--- config.mk ---
export PLATFORM = ihp-sg13g2
export DESIGN_NAME = fir_xifu_wb
export DESIGN_NICKNAME = d
export VERILOG_FILES = /design/src/rtl/fir_xifu_pkg.sv /design/src/rtl/fir_xifu_wb_buffer.sv /design/src/rtl/fir_xifu_wb.sv
export SDC_FILE = /design/constraint.sdc
export NUM_CORES = 1
export LEC_CHECK = 0
export ABC_AREA = 1
export CORE_AREA = 20 20 233 236
export CTS_CLUSTER_DIAMETER = 50
export CTS_CLUSTER_SIZE = 8
export DETAILED_ROUTE_END_ITERATION = 8
export DIE_AREA = 0 0 253 256
export DONT_BUFFER_PORTS = 1
export PLACE_DENSITY_LB_ADDON = 0.2
export SLEW_MARGIN = 20
export SYNTH_ARGS = -nofsm -noshare
export SYNTH_HDL_FRONTEND = slang
export SYNTH_HIERARCHICAL = 1
export SYNTH_SLANG_ARGS = --single-unit
--- constraint.sdc ---
create_clock -name clk_i -period 2.5 [get_ports clk_i]
set_input_delay 0.375 -clock clk_i [delete_from_list [all_inputs] [get_ports clk_i]]
set_output_delay 0.375 -clock clk_i [all_outputs]
set_load 0.005 [all_outputs]
--- src/rtl/fir_xifu_pkg.sv ---
// Shared types for the FIR XIFU writeback stage: EX/WB/regfile interface
// structs, the writeback head-state enum and default widths.
package fir_xifu_pkg;

    localparam int X_ID_WIDTH_DEFAULT = 4;
    localparam int NB_REGS_DEFAULT    = 4;
    localparam int REG_IDX_W          = $clog2(NB_REGS_DEFAULT);

    typedef struct packed {
        logic                          valid;
        logic [X_ID_WIDTH_DEFAULT-1:0] id;
        logic [4:0]                    rd;
        logic [31:0]                   result;
        logic                          is_mem;
        logic                          to_core;
        logic                          committed;
        logic                          killed;
    } fir_xifu_ex2wb_t;

    typedef struct packed {
        logic ready;
    } fir_xifu_wb2ex_t;

    typedef struct packed {
        logic                 write;
        logic [REG_IDX_W-1:0] rd;
        logic [31:0]          result;
    } fir_xifu_wb2regfile_t;

    // Reserved return path from the register file; nothing consumes it yet.
    typedef struct packed {
        logic [31:0] rdata;
    } fir_xifu_regfile2wb_t;

    typedef enum logic [1:0] {
        WB_IDLE,
        WB_WAIT,
        WB_RETIRE
    } wb_state_e;

endpackage

--- src/rtl/fir_xifu_wb_buffer.sv ---
// In-order retire buffer for the XIFU writeback stage. Holds entry storage
// and the head/tail/count pointers, applies accept, load-data fill, commit/
// kill and pop updates, and exposes the head entry as it will look after
// this cycle's updates so the owner can register its outputs one cycle early.
module fir_xifu_wb_buffer
    import fir_xifu_pkg::*;
#(
    parameter int NB_ENTRIES = 2,
    parameter int X_ID_WIDTH = X_ID_WIDTH_DEFAULT
) (
    input  logic                  clk,
    input  logic                  rst,
    input  logic                  push,
    input  logic [X_ID_WIDTH-1:0] push_id,
    input  logic [4:0]            push_rd,
    input  logic [31:0]           push_data,
    input  logic                  push_is_mem,
    input  logic                  push_to_core,
    input  logic                  push_committed,
    input  logic                  push_killed,
    input  logic                  fill,
    input  logic [31:0]           fill_data,
    input  logic                  commit,
    input  logic [X_ID_WIDTH-1:0] commit_id,
    input  logic                  commit_kill,
    input  logic                  pop,
    output logic                  full,
    output logic                  nhead_valid,
    output logic                  nhead_ready,
    output logic                  nhead_killed,
    output logic                  nhead_to_core,
    output logic [X_ID_WIDTH-1:0] nhead_id,
    output logic [4:0]            nhead_rd,
    output logic [31:0]           nhead_data
);

    localparam int PW = $clog2(NB_ENTRIES);
    localparam int CW = $clog2(NB_ENTRIES + 1);

    logic [PW-1:0] hd, tl, hd_n, tl_n;
    logic [CW-1:0] cnt, cnt_n;

    logic [NB_ENTRIES-1:0] valid_q, is_mem_q, dvalid_q, committed_q, killed_q, to_core_q;
    logic [NB_ENTRIES-1:0] valid_n, is_mem_n, dvalid_n, committed_n, killed_n, to_core_n;
    logic [X_ID_WIDTH-1:0] id_q   [NB_ENTRIES];
    logic [X_ID_WIDTH-1:0] id_n   [NB_ENTRIES];
    logic [4:0]            rd_q   [NB_ENTRIES];
    logic [4:0]            rd_n   [NB_ENTRIES];
    logic [31:0]           data_q [NB_ENTRIES];
    logic [31:0]           data_n [NB_ENTRIES];

    logic          fill_hit;
    logic [PW-1:0] fill_idx;
    logic [PW-1:0] scan_idx;
    int            scan;
    logic          push_hit;

    function automatic logic [PW-1:0] wrap_inc(input logic [PW-1:0] p);
        return (p == PW'(NB_ENTRIES - 1)) ? '0 : p + 1'b1;
    endfunction

    // Next contents: fill, then commit on stored entries, then pop, then push
    // (push last so a full-buffer push into the slot just freed wins).
    always_comb begin
        valid_n     = valid_q;
        is_mem_n    = is_mem_q;
        dvalid_n    = dvalid_q;
        committed_n = committed_q;
        killed_n    = killed_q;
        to_core_n   = to_core_q;
        id_n        = id_q;
        rd_n        = rd_q;
        data_n      = data_q;
        hd_n        = hd;
        tl_n        = tl;
        fill_hit    = 1'b0;
        fill_idx    = '0;
        scan        = 0;
        scan_idx    = '0;
        push_hit    = commit && (commit_id == push_id);

        // Oldest waiting load is the first match walking forward from head.
        for (int k = 0; k < NB_ENTRIES; k++) begin
            scan = int'(hd) + k;
            if (scan >= NB_ENTRIES) scan = scan - NB_ENTRIES;
            scan_idx = PW'(scan);
            if (!fill_hit && valid_q[scan_idx] && is_mem_q[scan_idx] && !dvalid_q[scan_idx]) begin
                fill_hit = 1'b1;
                fill_idx = scan_idx;
            end
        end
        if (fill && fill_hit) begin
            data_n[fill_idx]   = fill_data;
            dvalid_n[fill_idx] = 1'b1;
        end

        if (commit) begin
            for (int i = 0; i < NB_ENTRIES; i++) begin
                if (valid_q[i] && id_q[i] == commit_id) begin
                    committed_n[i] = 1'b1;
                    if (commit_kill) killed_n[i] = 1'b1;
                end
            end
        end

        if (pop) begin
            valid_n[hd] = 1'b0;
            hd_n        = wrap_inc(hd);
        end

        if (push) begin
            valid_n[tl]     = 1'b1;
            id_n[tl]        = push_id;
            rd_n[tl]        = push_rd;
            data_n[tl]      = push_data;
            is_mem_n[tl]    = push_is_mem;
            to_core_n[tl]   = push_to_core;
            dvalid_n[tl]    = !push_is_mem;
            committed_n[tl] = push_committed || push_hit;
            killed_n[tl]    = push_killed || (push_hit && commit_kill);
            tl_n            = wrap_inc(tl);
        end

        cnt_n = cnt + CW'(push) - CW'(pop);
    end

    assign full          = (cnt == CW'(NB_ENTRIES));
    assign nhead_valid   = (cnt_n != '0);
    // A killed load still needs its data to drain, so readiness is simply
    // committed-and-data-present for every kind of entry.
    assign nhead_ready   = committed_n[hd_n] && dvalid_n[hd_n];
    assign nhead_killed  = killed_n[hd_n];
    assign nhead_to_core = to_core_n[hd_n];
    assign nhead_id      = id_n[hd_n];
    assign nhead_rd      = rd_n[hd_n];
    assign nhead_data    = data_n[hd_n];

    // Control state: pointers, occupancy and valid bits.
    always_ff @(posedge clk or posedge rst) begin
        if (rst) begin
            hd      <= '0;
            tl      <= '0;
            cnt     <= '0;
            valid_q <= '0;
        end else begin
            hd      <= hd_n;
            tl      <= tl_n;
            cnt     <= cnt_n;
            valid_q <= valid_n;
        end
    end

    // Entry payload and flags; only meaningful where valid_q is set.
    always_ff @(posedge clk) begin
        is_mem_q    <= is_mem_n;
        dvalid_q    <= dvalid_n;
        committed_q <= committed_n;
        killed_q    <= killed_n;
        to_core_q   <= to_core_n;
        id_q        <= id_n;
        rd_q        <= rd_n;
        data_q      <= data_n;
    end

    // Load data must always have an outstanding load to land in.
    assert property (@(posedge clk) disable iff (rst) fill |-> fill_hit);

endmodule

--- src/rtl/fir_xifu_wb.sv ---
// Writeback stage of the FIR XIFU. Buffers completed EX operations, merges
// load data, waits for commit/kill, then retires the head either as a
// one-cycle register-file write or as a held result handshake to the core.
// All outputs are registered from the post-update head view, giving a
// one-cycle accept-to-retire latency for committed non-memory operations.
module fir_xifu_wb
    import fir_xifu_pkg::*;
#(
    parameter int NB_ENTRIES = 2,
    parameter int X_ID_WIDTH = X_ID_WIDTH_DEFAULT,
    parameter int NB_REGS    = NB_REGS_DEFAULT
) (
    input  logic                  clk_i,
    input  logic                  rst_i,
    input  fir_xifu_ex2wb_t       ex2wb_i,
    output fir_xifu_wb2ex_t       wb2ex_o,
    input  logic                  mem_rvalid_i,
    input  logic [31:0]           mem_rdata_i,
    input  logic                  commit_valid_i,
    input  logic [X_ID_WIDTH-1:0] commit_id_i,
    input  logic                  commit_kill_i,
    output logic                  result_valid_o,
    input  logic                  result_ready_i,
    output logic [X_ID_WIDTH-1:0] result_id_o,
    output logic [4:0]            result_rd_o,
    output logic [31:0]           result_data_o,
    output logic                  result_we_o,
    output fir_xifu_wb2regfile_t  wb2regfile_o,
    input  fir_xifu_regfile2wb_t  regfile2wb_i
);

    localparam int RD_W = $clog2(NB_REGS);

    wb_state_e state_q, state_n;

    logic                  pop, ready, push, full;
    logic                  nhead_valid, nhead_ready, nhead_killed, nhead_to_core;
    logic [X_ID_WIDTH-1:0] nhead_id;
    logic [4:0]            nhead_rd;
    logic [31:0]           nhead_data;

    logic                  rv_n;
    logic [X_ID_WIDTH-1:0] rid_n;
    logic [4:0]            rrd_n;
    logic [31:0]           rdata_n;
    fir_xifu_wb2regfile_t  rf_n;

    logic unused_regfile;
    assign unused_regfile = ^regfile2wb_i;

    // The presented head leaves on any cycle it is not a stalled core result.
    assign pop     = (state_q == WB_RETIRE) && (!result_valid_o || result_ready_i);
    assign ready   = !full || pop;
    assign push    = ex2wb_i.valid && ready;
    assign wb2ex_o = '{ready: ready};

    fir_xifu_wb_buffer #(
        .NB_ENTRIES (NB_ENTRIES),
        .X_ID_WIDTH (X_ID_WIDTH)
    ) u_buffer (
        .clk            (clk_i),
        .rst            (rst_i),
        .push           (push),
        .push_id        (ex2wb_i.id),
        .push_rd        (ex2wb_i.rd),
        .push_data      (ex2wb_i.result),
        .push_is_mem    (ex2wb_i.is_mem),
        .push_to_core   (ex2wb_i.to_core),
        .push_committed (ex2wb_i.committed),
        .push_killed    (ex2wb_i.killed),
        .fill           (mem_rvalid_i),
        .fill_data      (mem_rdata_i),
        .commit         (commit_valid_i),
        .commit_id      (commit_id_i),
        .commit_kill    (commit_kill_i),
        .pop            (pop),
        .full           (full),
        .nhead_valid    (nhead_valid),
        .nhead_ready    (nhead_ready),
        .nhead_killed   (nhead_killed),
        .nhead_to_core  (nhead_to_core),
        .nhead_id       (nhead_id),
        .nhead_rd       (nhead_rd),
        .nhead_data     (nhead_data)
    );

    // Next head state and next output values; a stalled core result holds.
    always_comb begin
        state_n = state_q;
        rv_n    = result_valid_o;
        rid_n   = result_id_o;
        rrd_n   = result_rd_o;
        rdata_n = result_data_o;
        rf_n    = '0;
        if (state_q != WB_RETIRE || pop) begin
            rv_n    = 1'b0;
            rid_n   = '0;
            rrd_n   = '0;
            rdata_n = '0;
            if (!nhead_valid) begin
                state_n = WB_IDLE;
            end else if (!nhead_ready) begin
                state_n = WB_WAIT;
            end else begin
                state_n = WB_RETIRE;
                if (!nhead_killed) begin
                    if (nhead_to_core) begin
                        rv_n    = 1'b1;
                        rid_n   = nhead_id;
                        rrd_n   = nhead_rd;
                        rdata_n = nhead_data;
                    end else begin
                        rf_n.write  = 1'b1;
                        rf_n.rd     = nhead_rd[RD_W-1:0];
                        rf_n.result = nhead_data;
                    end
                end
            end
        end
    end

    // Head state register.
    always_ff @(posedge clk_i or posedge rst_i) begin
        if (rst_i) state_q <= WB_IDLE;
        else       state_q <= state_n;
    end

    // Registered outputs, cleared immediately on reset.
    always_ff @(posedge clk_i or posedge rst_i) begin
        if (rst_i) begin
            result_valid_o <= 1'b0;
            result_we_o    <= 1'b0;
            result_id_o    <= '0;
            result_rd_o    <= '0;
            result_data_o  <= '0;
            wb2regfile_o   <= '0;
        end else begin
            result_valid_o <= rv_n;
            result_we_o    <= rv_n;
            result_id_o    <= rid_n;
            result_rd_o    <= rrd_n;
            result_data_o  <= rdata_n;
            wb2regfile_o   <= rf_n;
        end
    end

endmodule

==> run metrics, run 1 <==
leading cell type in the layout, fill and taps excluded nand2_1; wire length on Metal2 17930 microns; max-cap violation count 0; count of pins over their slew limit 0; site row count 56; Root Driver buf_8; gr ovfl total 0; final critical-path required period 2.240 ns; Metal3 wire length 16840 microns; clock buffer count from CTS 49; core utilization of the finished layout 40.89%; clk sink count 177; share of layout cells above drive strength 1 7.916%; Clock Pin Slew Worst Setup and Hold Paths 0.03 ns; critical path's slowest cell dfrbpq_1; hold buffers post-CTS 0; fraction of the cycle the final worst path needs 89.59%; final net count 1345; FMAX 446.5 MHz; post-route cell area 18400 sq um; depth of the CTS H-tree 5; Final setup violation count 0; Leakage 1749 nW; Power Dens Cells 676.0 nW/um^2; cell type with the largest total area after synthesis dfrbpq_1; source-to-sink clock delay at the later pin of the worst-skew pair 0.38 ns; Area Growth Syn to Fin 13.89%; detailed-route via count 6930; Die Width 253 microns; worst-path cell chain inv_1 -> o21ai_1 -> nand2_1 -> and2_1 -> inv_1 -> nor2_1 -> buf_1 -> buf_1 -> nand3_1 -> nand3_1 -> nand2_1 -> nor3_2 -> buf_2 -> buf_1 -> nand3_1 -> nand2_1; worst setup skew after layout 0.01161 ns; RSZ-0062 raised after global routing false; CTS tree built; Pre-antenna DRT Iters 4; number of max-fanout violations in the final report 1; num ports 199; netlist area before placement 16160 sq um; Worst IR Drop VDD 18.50 mV; worst setup path class register to register; buffer levels on the longest clock path 3; cell types occupying the most area after synthesis dfrbpq_1, nand3_1, nand2_1, and2_1, inv_1; standard cell core area 45010 sq um; outcome finished with violations; routed length on Metal4 373 microns; Final Total Pwr 12.44 mW; starting density of the core 35.90%; sequential cell area fraction in the yosys report 53.66%; most frequent cells in the layout nand2_1, nand3_1, dfrbpq_1; cell area after placement 16820 sq um; worst slew margin relative to its limit 85.59%; drt first-iter violations 234; required time of the critical path 2.76 ns; gate count after technology mapping 1038; drt drc 0; WP data arrival 2.50 ns; crit-path max cell delay 0.23 ns; slew of the pin with the lowest slew margin 0.3614 ns; endpoint kind of the worst setup timing path register; setup tns final 0 ns; weighted congestion at the end of routability-driven global placement 0.5393; largest net degree at the start of global routing 17; area of combinational cells with multiple inputs 6120 sq um; Yosys top cell area share 53.66%; failing checks fanout limit; number of gates resized after CTS 0; worst min-delay path class primary input to register; antenna violations before repair 0; vias per inst 5.598; number of routed nets with antenna violations 0; detailed placer's ending HPWL 27650 microns; Cell variety after synth 25; endpoints failing hold 0; count of inserted antenna diode cells 0; die footprint 64770 sq um; tap cells 0; post-synthesis register bit count 177; mean cell area of the mapped netlist 15.57 sq um; warning count from the yosys run 4; average routed wire per standard cell 28.39 microns; fillers 2837; overall die height 256 microns; Detailed Route WL 35150 microns; wire length of the first global-routing pass 52600 microns; Buffers on Ports 0; Critical Path Source Type register; Setup Fix Bufs, Post-CTS 0; number of global-route vias before repair 7242; GRT Util Overall 7.251%; area occupied by registers 8671 sq um; critical path fanouts, max 8
==> cell usage after synthesis <==
| cell type | instances |
|---|---|
| a21oi_1 | 43 |
| and2_1 | 69 |
| buf_1 | 12 |
| buf_2 | 26 |
| buf_4 | 11 |
| buf_8 | 14 |
| dfrbpq_1 | 177 |
| inv_1 | 96 |
| inv_2 | 2 |
| inv_4 | 1 |
| mux2_1 | 10 |
| nand2_1 | 217 |
| nand2_2 | 35 |
| nand2b_1 | 7 |
| nand3_1 | 184 |
| nor2_1 | 28 |
| nor2b_1 | 37 |
| nor3_1 | 3 |
| nor3_2 | 2 |
| o21ai_1 | 50 |
| or2_1 | 1 |
| or3_1 | 1 |
| tiehi | 1 |
| xnor2_1 | 5 |
| xor2_1 | 6 |
==> metal layers <==
| metal | GRT usage [%] | share of wire, % | up-vias |
|---|---|---|---|
| Metal2 | 16.87 | 51 | 3108 |
| Metal5 | 0 | 0 | - |
| Metal1 | - | - | 3741 |
| Metal4 | 0 | 1.1 | 0 |
| Metal3 | 12.56 | 48 | 81 |
==> cells by family (layout without fill, tap and decap cells) <==
kind of cell           after synthesis  after routing  share of synthesized area, %
multiplexers                        10             10                         1.123
buffers and inverters              162            271                         8.421
AND/OR/NAND/NOR                    584            584                         30.54
XOR/XNOR                            11             11                        0.9881
other                                1             92                       0.04491
AO/OA/AOI/OAI                       93             93                         5.221
flip-flops                         177            177                         53.66
==> final cells by class <==
type | count | area share, %
sequential | 177 | 47.12
multi-input combinational | 698 | 33.25
clock buffer | 49 | 8.173
timing repair buffer | 108 | 4.407
tie | 92 | 3.628
inverter | 99 | 2.977
clock inverter | 15 | 0.4437
==> power breakdown <==
group	internal (mW)	switching (mW)
clock network	1.92	0.945
logic	1.54	2.04
registers	5.60	0.399
==> final timing paths <==
path,start,endpoint,slack (ns),cells past startpoint
worst max-delay path,result_we_o$_DFFE_PP0P_,result_data_o[9]$_DFFE_PP0P_,0.26,16
worst min-delay path,ex2wb_i[3],u_buffer/is_mem_q[1]$_DFFE_PP_,0.12,2
worst max register to register,result_we_o$_DFFE_PP0P_,result_data_o[9]$_DFFE_PP0P_,0.26,16
worst min register to register,u_buffer/tl$_DFFE_PP0P_,u_buffer/tl$_DFFE_PP0P_,0.28,1
max in group asynchronous,rst_i,wb2regfile_o[16]$_DFF_PP0_,1.61,4
min in group asynchronous,rst_i,result_we_o$_DFFE_PP0P_,0.26,1
==> stage by stage <==
stage	hold WS, ns	setup slack, ns	instances
finish	0.1246	0.2604	1238
global route	0.1063	0.01707	1238
CTS	0.1016	0.2459	1238
detailed placement	0.2802	0.1774	1174
global placement	0.2838	0.1648	1174
floorplan	0.2668	0.5459	1129
==> state kept, by name, indices dropped and copies added (netlist names), 4 cells and up <==
| register | cells |
|---|---|
| wb2regfile_o | 35 |
| result_data_o | 32 |
| result_rd_o | 5 |
| result_id_o | 4 |
| u_buffer/data_q | 64 |
| u_buffer/id_q | 8 |
| u_buffer/rd_q | 10 |
==> worst max-delay path, delay by kind of cell, from the launching register on <==
family	cells	cell delay [ns]
simple gates	9	0.94
compound gates	1	0.08
flops	1	0.23
buf+inv	6	0.87
Note: power is estimated with default switching activity, not from simulation.
==> run 2: changes to the inputs <==
- SYNTH_HIERARCHICAL: 1 -> not set
==> run 2 against run 1 <==
Net effect: the run still ends with fanout limit unresolved; clock skew rose by 0.017 ns; sequential power fell by 4.7%; flip-flop and latch count did not move; die area did not move; clock power barely moved; setup slack improved by 0.20 ns; global-route usage rose by 0.32 points; synthesized cell count rose by 5.7%; maximum frequency rose by 9.7%; critical path depth fell by 1; highest routed layer is now Metal5; critical path type unchanged.
==> run metrics, run 2 <==
Metal3 track utilization from global routing 13.06% (was 12.56%); setup tns final 0 ns (unchanged); worst min-delay path class primary input to register (unchanged); number of max-fanout violations in the final report 1 (unchanged); netlist area before placement 16060 sq um (was 16160 sq um); gr ovfl total 0 (unchanged); Setup Fix Bufs, Post-CTS 0 (unchanged); site row count 56 (unchanged); drt drc 0 (unchanged); Metal4 usage 0% (unchanged); r2r worst-path depth 15 (was 16); GRT Util Overall 7.567% (was 7.251%); Clock Pin Slew Worst Setup and Hold Paths 0.03 ns (about the same); wire length of the first global-routing pass 54830 microns (was 52600 microns); area of combinational cells with multiple inputs 5960 sq um (was 6120 sq um); endpoint kind of the worst setup timing path register (unchanged); Leakage 1721 nW (was 1749 nW); post-synthesis register bit count 177 (unchanged); average routed wire per standard cell 28.25 microns (was 28.39 microns); final critical-path required period 2.041 ns (was 2.240 ns); number of routed nets with antenna violations 0 (unchanged); warning count from the yosys run 1 (was 4); Hold Startpoint ex2wb_i[2] (was ex2wb_i[3]); Metal2 Usage GRT 17.66% (was 16.87%); tap cells 0 (unchanged); mean cell area of the mapped netlist 14.64 sq um (was 15.57 sq um); cell depth of the worst hold path 2 (unchanged); reg-to-reg endpoint wb2regfile_o[0]$_DFF_PP0_ (was result_data_o[9]$_DFFE_PP0P_); slew of the pin with the lowest slew margin 0.4062 ns (was 0.3614 ns); Final setup violation count 0 (unchanged); required time of the critical path 2.75 ns (was 2.76 ns); RSZ-0062 raised after global routing false (unchanged); Post-synth top cells nand2_1, dfrbpq_1, inv_1, nand3_1, o21ai_1 (was nand2_1, nand3_1, dfrbpq_1, inv_1, and2_1); cell types occupying the most area after synthesis dfrbpq_1, nand2_1, inv_1, nand3_1, o21ai_1 (was dfrbpq_1, nand3_1, nand2_1, and2_1, inv_1); detailed placer's ending HPWL 28490 microns (was 27650 microns); critical path fanouts, max 8 (unchanged); count of pins over their slew limit 0 (unchanged); Final Total Pwr 12.71 mW (was 12.44 mW); WP data arrival 2.29 ns (was 2.50 ns); starting density of the core 35.67% (was 35.90%); number of global-route vias before repair 7391 (was 7242); drt first-iter violations 215 (was 234); Detailed Route WL 36750 microns (was 35150 microns); Power Dens Cells 685.1 nW/um^2 (was 676.0 nW/um^2); post-route cell area 18550 sq um (was 18400 sq um); sequential cell area fraction in the yosys report 54.01% (was 53.66%); clk sink count 177 (unchanged); cell area after placement 16970 sq um (was 16820 sq um); Critical Path Source Type register (unchanged); largest registers u_buffer.data_q x64, wb2regfile_o x35, result_data_o x32 (was u_buffer/data_q x64, wb2regfile_o x35, result_data_o x32); clock buffer count from CTS 49 (unchanged); weighted congestion at the end of routability-driven global placement 0.5499 (was 0.5393); fillers 2906 (was 2837); count of inserted antenna diode cells 0 (unchanged); gate count after technology mapping 1097 (was 1038); CTS tree built (unchanged); most frequent cell after synthesis nand2_1 (unchanged); max-cap violation count 0 (unchanged); reg2reg start state_q[1]$_DFFE_PP0P_ (was result_we_o$_DFFE_PP0P_); endpoints failing hold 0 (unchanged); Pre-antenna DRT Iters 4 (unchanged); max FFs per register 64 (unchanged); core utilization of the finished layout 41.22% (was 40.89%); depth of the CTS H-tree 5 (unchanged); failing checks fanout limit (unchanged); num ports 199 (unchanged); Yosys top cell area share 54.01% (was 53.66%); Area Growth Syn to Fin 15.56% (was 13.89%); Buffers on Ports 0 (unchanged); vias per inst 5.384 (was 5.598); primary flip-flop cell chosen by synthesis mapping dfrbpq_1 (unchanged); standard cell core area 45010 sq um (unchanged); overall die height 256 microns (unchanged); antenna violations before repair 0 (unchanged); worst slew margin relative to its limit 83.80% (was 85.59%); largest net degree at the start of global routing 17 (unchanged); fraction of the cycle the final worst path needs 81.64% (was 89.59%); Cell variety after synth 25 (unchanged); worst hold endpoint u_buffer.to_core_q[0]$_DFF_P_ (was u_buffer/is_mem_q[1]$_DFFE_PP_); Die Width 253 microns (unchanged); Worst IR Drop VDD 22.29 mV (was 18.50 mV); worst setup path class register to register (unchanged); startpoint of the worst setup timing path state_q[1]$_DFFE_PP0P_ (was result_we_o$_DFFE_PP0P_); detailed-route via count 7005 (was 6930); placement-stage worst setup slack 0.2258 ns (was 0.1774 ns); cell type with the largest total area after synthesis dfrbpq_1 (unchanged); most frequent cells in the layout nand2_1, dfrbpq_1, inv_1 (was nand2_1, nand3_1, dfrbpq_1); FMAX 490.0 MHz (was 446.5 MHz); most utilized layer in the global route result Metal2 (unchanged); share of layout cells above drive strength 1 8.224% (was 7.916%); register with the most flip-flops u_buffer.data_q (was u_buffer/data_q); Root Driver buf_8 (unchanged); area occupied by registers 8671 sq um (unchanged); source-to-sink clock delay at the later pin of the worst-skew pair 0.39 ns (was 0.38 ns); final net count 1408 (was 1345); outcome finished with violations (unchanged); die footprint 64770 sq um (unchanged); number of gates resized after CTS 0 (unchanged); worst setup skew after layout 0.02903 ns (was 0.01161 ns); fin worst setup slack 0.4591 ns (was 0.2604 ns); hold buffers post-CTS 0 (unchanged); buffer levels on the longest clock path 3 (unchanged); leading cell type in the layout, fill and taps excluded nand2_1 (unchanged); register-to-register path setup slack 0.46 ns (was 0.26 ns)
run 2: cell types whose count changed after synthesis, moves of 8 or more:
| cell | delta |
|---|---|
| inv_1 | +44 |
| nor2b_1 | -28 |
| nand2_2 | -27 |
| nand4_1 | +43 |
| nand3_1 | -109 |
| nor2_1 | -8 |
| nor2b_2 | +29 |
| buf_2 | -12 |
| nand2_1 | +219 |
| buf_1 | +27 |
| and2_1 | -69 |
| a21oi_1 | -37 |
run 2: final cells by class:
type	instances	share of cell area (%)
Sequential cell	177	46.73
Multi-Input combinational cell	713	32.12
Clock buffer	49	8.107
Timing Repair Buffer	114	4.850
Inverter	141	4.146
Tie cell	92	3.599
Clock inverter	15	0.4401
run 2: per-layer routing:
metal | vias to the layer above | routed length, microns | part of all wire, %
Metal1 | 3834 | - | -
Metal2 | 3102 | 19010 | 52
Metal3 | 66 | 17470 | 48
Metal4 | 3 | 215 | 0.59
Metal5 | - | 49 | 0.13
run 2: through the flow:
| stage | cells | hold slack (ns) |
|---|---|---|
| floorplan | 1188 | 0.2742 |
| global placement | 1237 | 0.2858 |
| detailed placement | 1237 | 0.2895 |
| CTS | 1301 | 0.1103 |
| global route | 1301 | 0.04115 |
| finish | 1301 | 0.1217 |
run 2: logic make-up (layout without fill, tap and decap cells):
family	count (synthesis)	after routing	share of synthesized area, %
muxes	7	7	0.7910
AOI/OAI and AO/OA	63	63	3.594
DFF	177	177	54.01
buffers and inverters	206	319	8.826
xor gates and xnor gates	7	7	0.6328
other	1	92	0.04520
and+or+nand+nor	636	636	32.11
run 2: worst max path at each step:
stage | endpoint | slack (ns) | cells past startpoint
after global routing | result_rd_o[0]$_DFFE_PP0P_ | 0.04 | 14
after global placement | wb2regfile_o[17]$_DFF_PP0_ | 0.19 | 14
after detailed placement | wb2regfile_o[14]$_DFF_PP0_ | 0.23 | 14
final | wb2regfile_o[0]$_DFF_PP0_ | 0.46 | 15
after floorplan | result_data_o[0]$_DFFE_PP0P_ | 0.45 | 1
after CTS | wb2regfile_o[0]$_DFF_PP0_ | 0.39 | 14
run 2: where the power goes:
group,total [mW],switching [mW],internal [mW]
logic,4.12,2.48,1.64
clock network,2.88,0.959,1.92
registers,5.72,0.310,5.41
run 2: worst max-delay path, cell delays in order (launching register included):
cell	delay [ns]
dfrbpq_1	0.18
inv_2	0.03
nor2_2	0.08
nand2_2	0.11
nand2_2	0.10
nand3_1	0.33
buf_1	0.17
nand2_1	0.06
nand3_1	0.10
nand2_1	0.09
inv_1	0.05
nor2_1	0.06
nand3_1	0.10
buf_4	0.15
buf_1	0.20
nor2b_1	0.11
==> run 3: changes to the inputs <==
- clock period: 2.5 -> 1.75 ns (I/O delays scaled with it)
==> run 3 against run 2 <==
Net effect: the flow still finishes with violations (fanout limit); routed wire length decreased by 1.6%; count of clock-buffer cells in the layout is the same; design area rose by 4.8%; power increased by 52%; die area did not move; non-clock buffer count up 46; flip-flop and latch count is the same; maximum frequency up 26%; core utilization is 2.0 points higher; clock skew shrank 0.023 ns; via count rose by 0.67%; critical endpoint is now wb2regfile_o[2]$_DFF_PP0_; largest power group unchanged.
==> run metrics, run 3 (synthesis gave the netlist of run 2 again) <==
Die Width 253 microns (unchanged); relative contribution of combinational cells to total power 36.5% (was 32.4%); Worst IR Drop VDD 16.56 mV (was 22.29 mV); GRT Util Overall 7.423% (was 7.567%); cell count after placement 1272 (was 1237); placement-stage worst setup slack -0.04364 ns (was 0.2258 ns); Detailed Route WL 36160 microns (was 36750 microns); net switching fraction of the power 28.57% (was 29.48%); detailed placer's ending HPWL 28580 microns (was 28490 microns); fillers 2826 (was 2906); drt drc 0 (unchanged); vias per inst 5.235 (was 5.384); number of global-route vias before repair 7543 (was 7391); FMAX 615.8 MHz (was 490.0 MHz); drt first-iter violations 249 (was 215); Root Driver buf_8 (unchanged); Area Growth Syn to Fin 21.09% (was 15.56%); clock buffer count from CTS 49 (unchanged); CTS tree built (unchanged); cell depth of the worst hold path 2 (unchanged); worst setup skew after layout 0.006506 ns (was 0.02903 ns); Leakage 1694 nW (was 1721 nW); number of routed nets with antenna violations 0 (unchanged); detailed-route via count 7052 (was 7005); share of layout cells above drive strength 1 12.84% (was 8.224%); Hold Startpoint ex2wb_i[3] (was ex2wb_i[2]); average routed wire per standard cell 26.84 microns (was 28.25 microns); Pre-antenna DRT Iters 4 (unchanged); leading cell type in the layout, fill and taps excluded nand2_1 (unchanged); worst hold endpoint u_buffer.is_mem_q[0]$_DFFE_PP_ (was u_buffer.to_core_q[0]$_DFF_P_); Final Total Pwr 19.30 mW (was 12.71 mW); source-to-sink clock delay at the later pin of the worst-skew pair 0.37 ns (was 0.39 ns); largest net degree at the start of global routing 17 (unchanged); buffer levels on the longest clock path 3 (unchanged); final net count 1454 (was 1408); register-to-register path setup slack 0.13 ns (was 0.46 ns); worst slew margin relative to its limit 90.00% (was 83.80%); max-cap violation count 0 (unchanged); antenna violations before repair 0 (unchanged); reg-to-reg endpoint wb2regfile_o[2]$_DFF_PP0_ (was wb2regfile_o[0]$_DFF_PP0_); setup tns final 0 ns (unchanged); Internal 13.79 mW (was 8.963 mW); wire length of the first global-routing pass 54140 microns (was 54830 microns); count of inserted antenna diode cells 0 (unchanged); routed length on Metal4 131 microns (was 215 microns); Final setup violation count 0 (unchanged); area occupied by registers 8671 sq um (unchanged); required time of the critical path 1.99 ns (was 2.75 ns); Reg power frac 42.3% (was 45.0%); fin worst setup slack 0.1262 ns (was 0.4591 ns); Final Instance Count excl. Fillers 1347 (was 1301); r2r worst-path depth 16 (was 15); Clk network pwr share 21.2% (was 22.6%); worst min-delay path class primary input to register (unchanged); site row count 56 (unchanged); failing checks fanout limit (unchanged); depth of the CTS H-tree 5 (unchanged); critical path fanouts, max 5 (was 8); gr ovfl total 0 (unchanged); WP data arrival 1.87 ns (was 2.29 ns); RSZ-0062 raised after global routing true (was false); slew of the pin with the lowest slew margin 0.2508 ns (was 0.4062 ns); max FFs per register 64 (unchanged); area of combinational cells with multiple inputs 5986 sq um (was 5960 sq um); tap cells 0 (unchanged); net switching power of the design 5.516 mW (was 3.747 mW); number of max-fanout violations in the final report 1 (unchanged); worst setup path class register to register (unchanged); fraction of the cycle the final worst path needs 92.79% (was 81.64%); Metal3 wire length 17240 microns (was 17470 microns); wire length on Metal2 18790 microns (was 19010 microns); count of pins over their slew limit 0 (unchanged); clk sink count 177 (unchanged); Buffers on Ports 0 (unchanged); reg2reg start state_q[1]$_DFFE_PP0P_ (unchanged); largest registers u_buffer.data_q x64, wb2regfile_o x35, result_data_o x32 (unchanged); Power Dens Cells 993.0 nW/um^2 (was 685.1 nW/um^2); Clock Pin Slew Worst Setup and Hold Paths 0.03 ns (about the same); overall die height 256 microns (unchanged); most frequent cells in the layout nand2_1, dfrbpq_1, inv_1 (unchanged); endpoint kind of the worst setup timing path register (unchanged); Critical Path Source Type register (unchanged); standard cell core area 45010 sq um (unchanged); num ports 199 (unchanged); outcome finished with violations (unchanged); die footprint 64770 sq um (unchanged); final critical-path required period 1.624 ns (was 2.041 ns); starting density of the core 35.67% (unchanged); register with the most flip-flops u_buffer.data_q (unchanged); weighted congestion at the end of routability-driven global placement 0.5468 (was 0.5499); endpoints failing hold 0 (unchanged)
==> run 3: power by group through the flow <==
stage	Clock, mW	Sequential [mW]	Combinational (mW)
2_1_floorplan	0	8.05	4.53
3_3_place_gp	0	8.24	6.47
3_5_place_dp	0	8.25	6.53
4_1_cts	4.15	8.21	6.57
5_1_grt	4.32	8.29	7.81
6_report	4.09	8.17	7.05
==> run 3: worst max path at each step <==
stage                     cells past startpoint  slack [ns]                       endpoint                    from
after floorplan                              17        0.26     wb2regfile_o[10]$_DFF_PP0_          result_ready_i
after global placement                       16       -0.06  result_data_o[23]$_DFFE_PP0P_          result_ready_i
after detailed placement                     16       -0.04  result_data_o[27]$_DFFE_PP0P_          result_ready_i
after CTS                                    16        0.02  result_data_o[27]$_DFFE_PP0P_  state_q[1]$_DFFE_PP0P_
after global routing                         17       -0.07     wb2regfile_o[20]$_DFF_PP0_  state_q[1]$_DFFE_PP0P_
final                                        16        0.13      wb2regfile_o[2]$_DFF_PP0_  state_q[1]$_DFFE_PP0P_
==> run 3: area by class of cell <==
type                       count  share of cell area [%]
sequential                   177                   44.60
multi-input combinational    713                   30.79
timing repair buffer         160                   9.043
clock buffer                  49                   7.737
inverter                     141                   3.976
tie                           92                   3.434
clock inverter                15                  0.4200
==> run 3: stage by stage <==
stage	instance area (sq um)	hold WS (ns)	util (%)
finish	19440	0.02139	43.19
detailed placement	17490	0.2899	38.86
CTS	19090	0.001708	42.42
global placement	17490	0.2856	38.86
floorplan	16720	0.2742	-
global route	19440	0.002217	43.19
==> run 3: critical path, cell delays in order (launching register included) <==
cell	delay, ns
dfrbpq_1	0.18
inv_2	0.03
nor2_2	0.09
nand2_2	0.07
nand2_2	0.06
nand3_1	0.13
buf_2	0.14
nand2_2	0.04
nand2_2	0.05
nor2_2	0.06
nand2_2	0.06
a21oi_2	0.13
nand3_1	0.11
buf_4	0.11
buf_16	0.08
buf_8	0.08
nor2b_1	0.06
==> run 3: what timing repair did <==
action / CTS / global route
resized for setup: 0 / 46
endpoints found under the setup margin: 0 / 72
endpoints found under the hold margin: 2 / 0
hold buffers: 1 / 0
setup buffers: 0 / 10
==> run 3: layer usage <==
metal   track usage [%]  part of all wire (%)  vias up
Metal2            17.34                    52     3091
Metal4                0                  0.36        0
Metal1                -                     -     3931
Metal3            12.80                    48       30
Metal5                0                     0        -
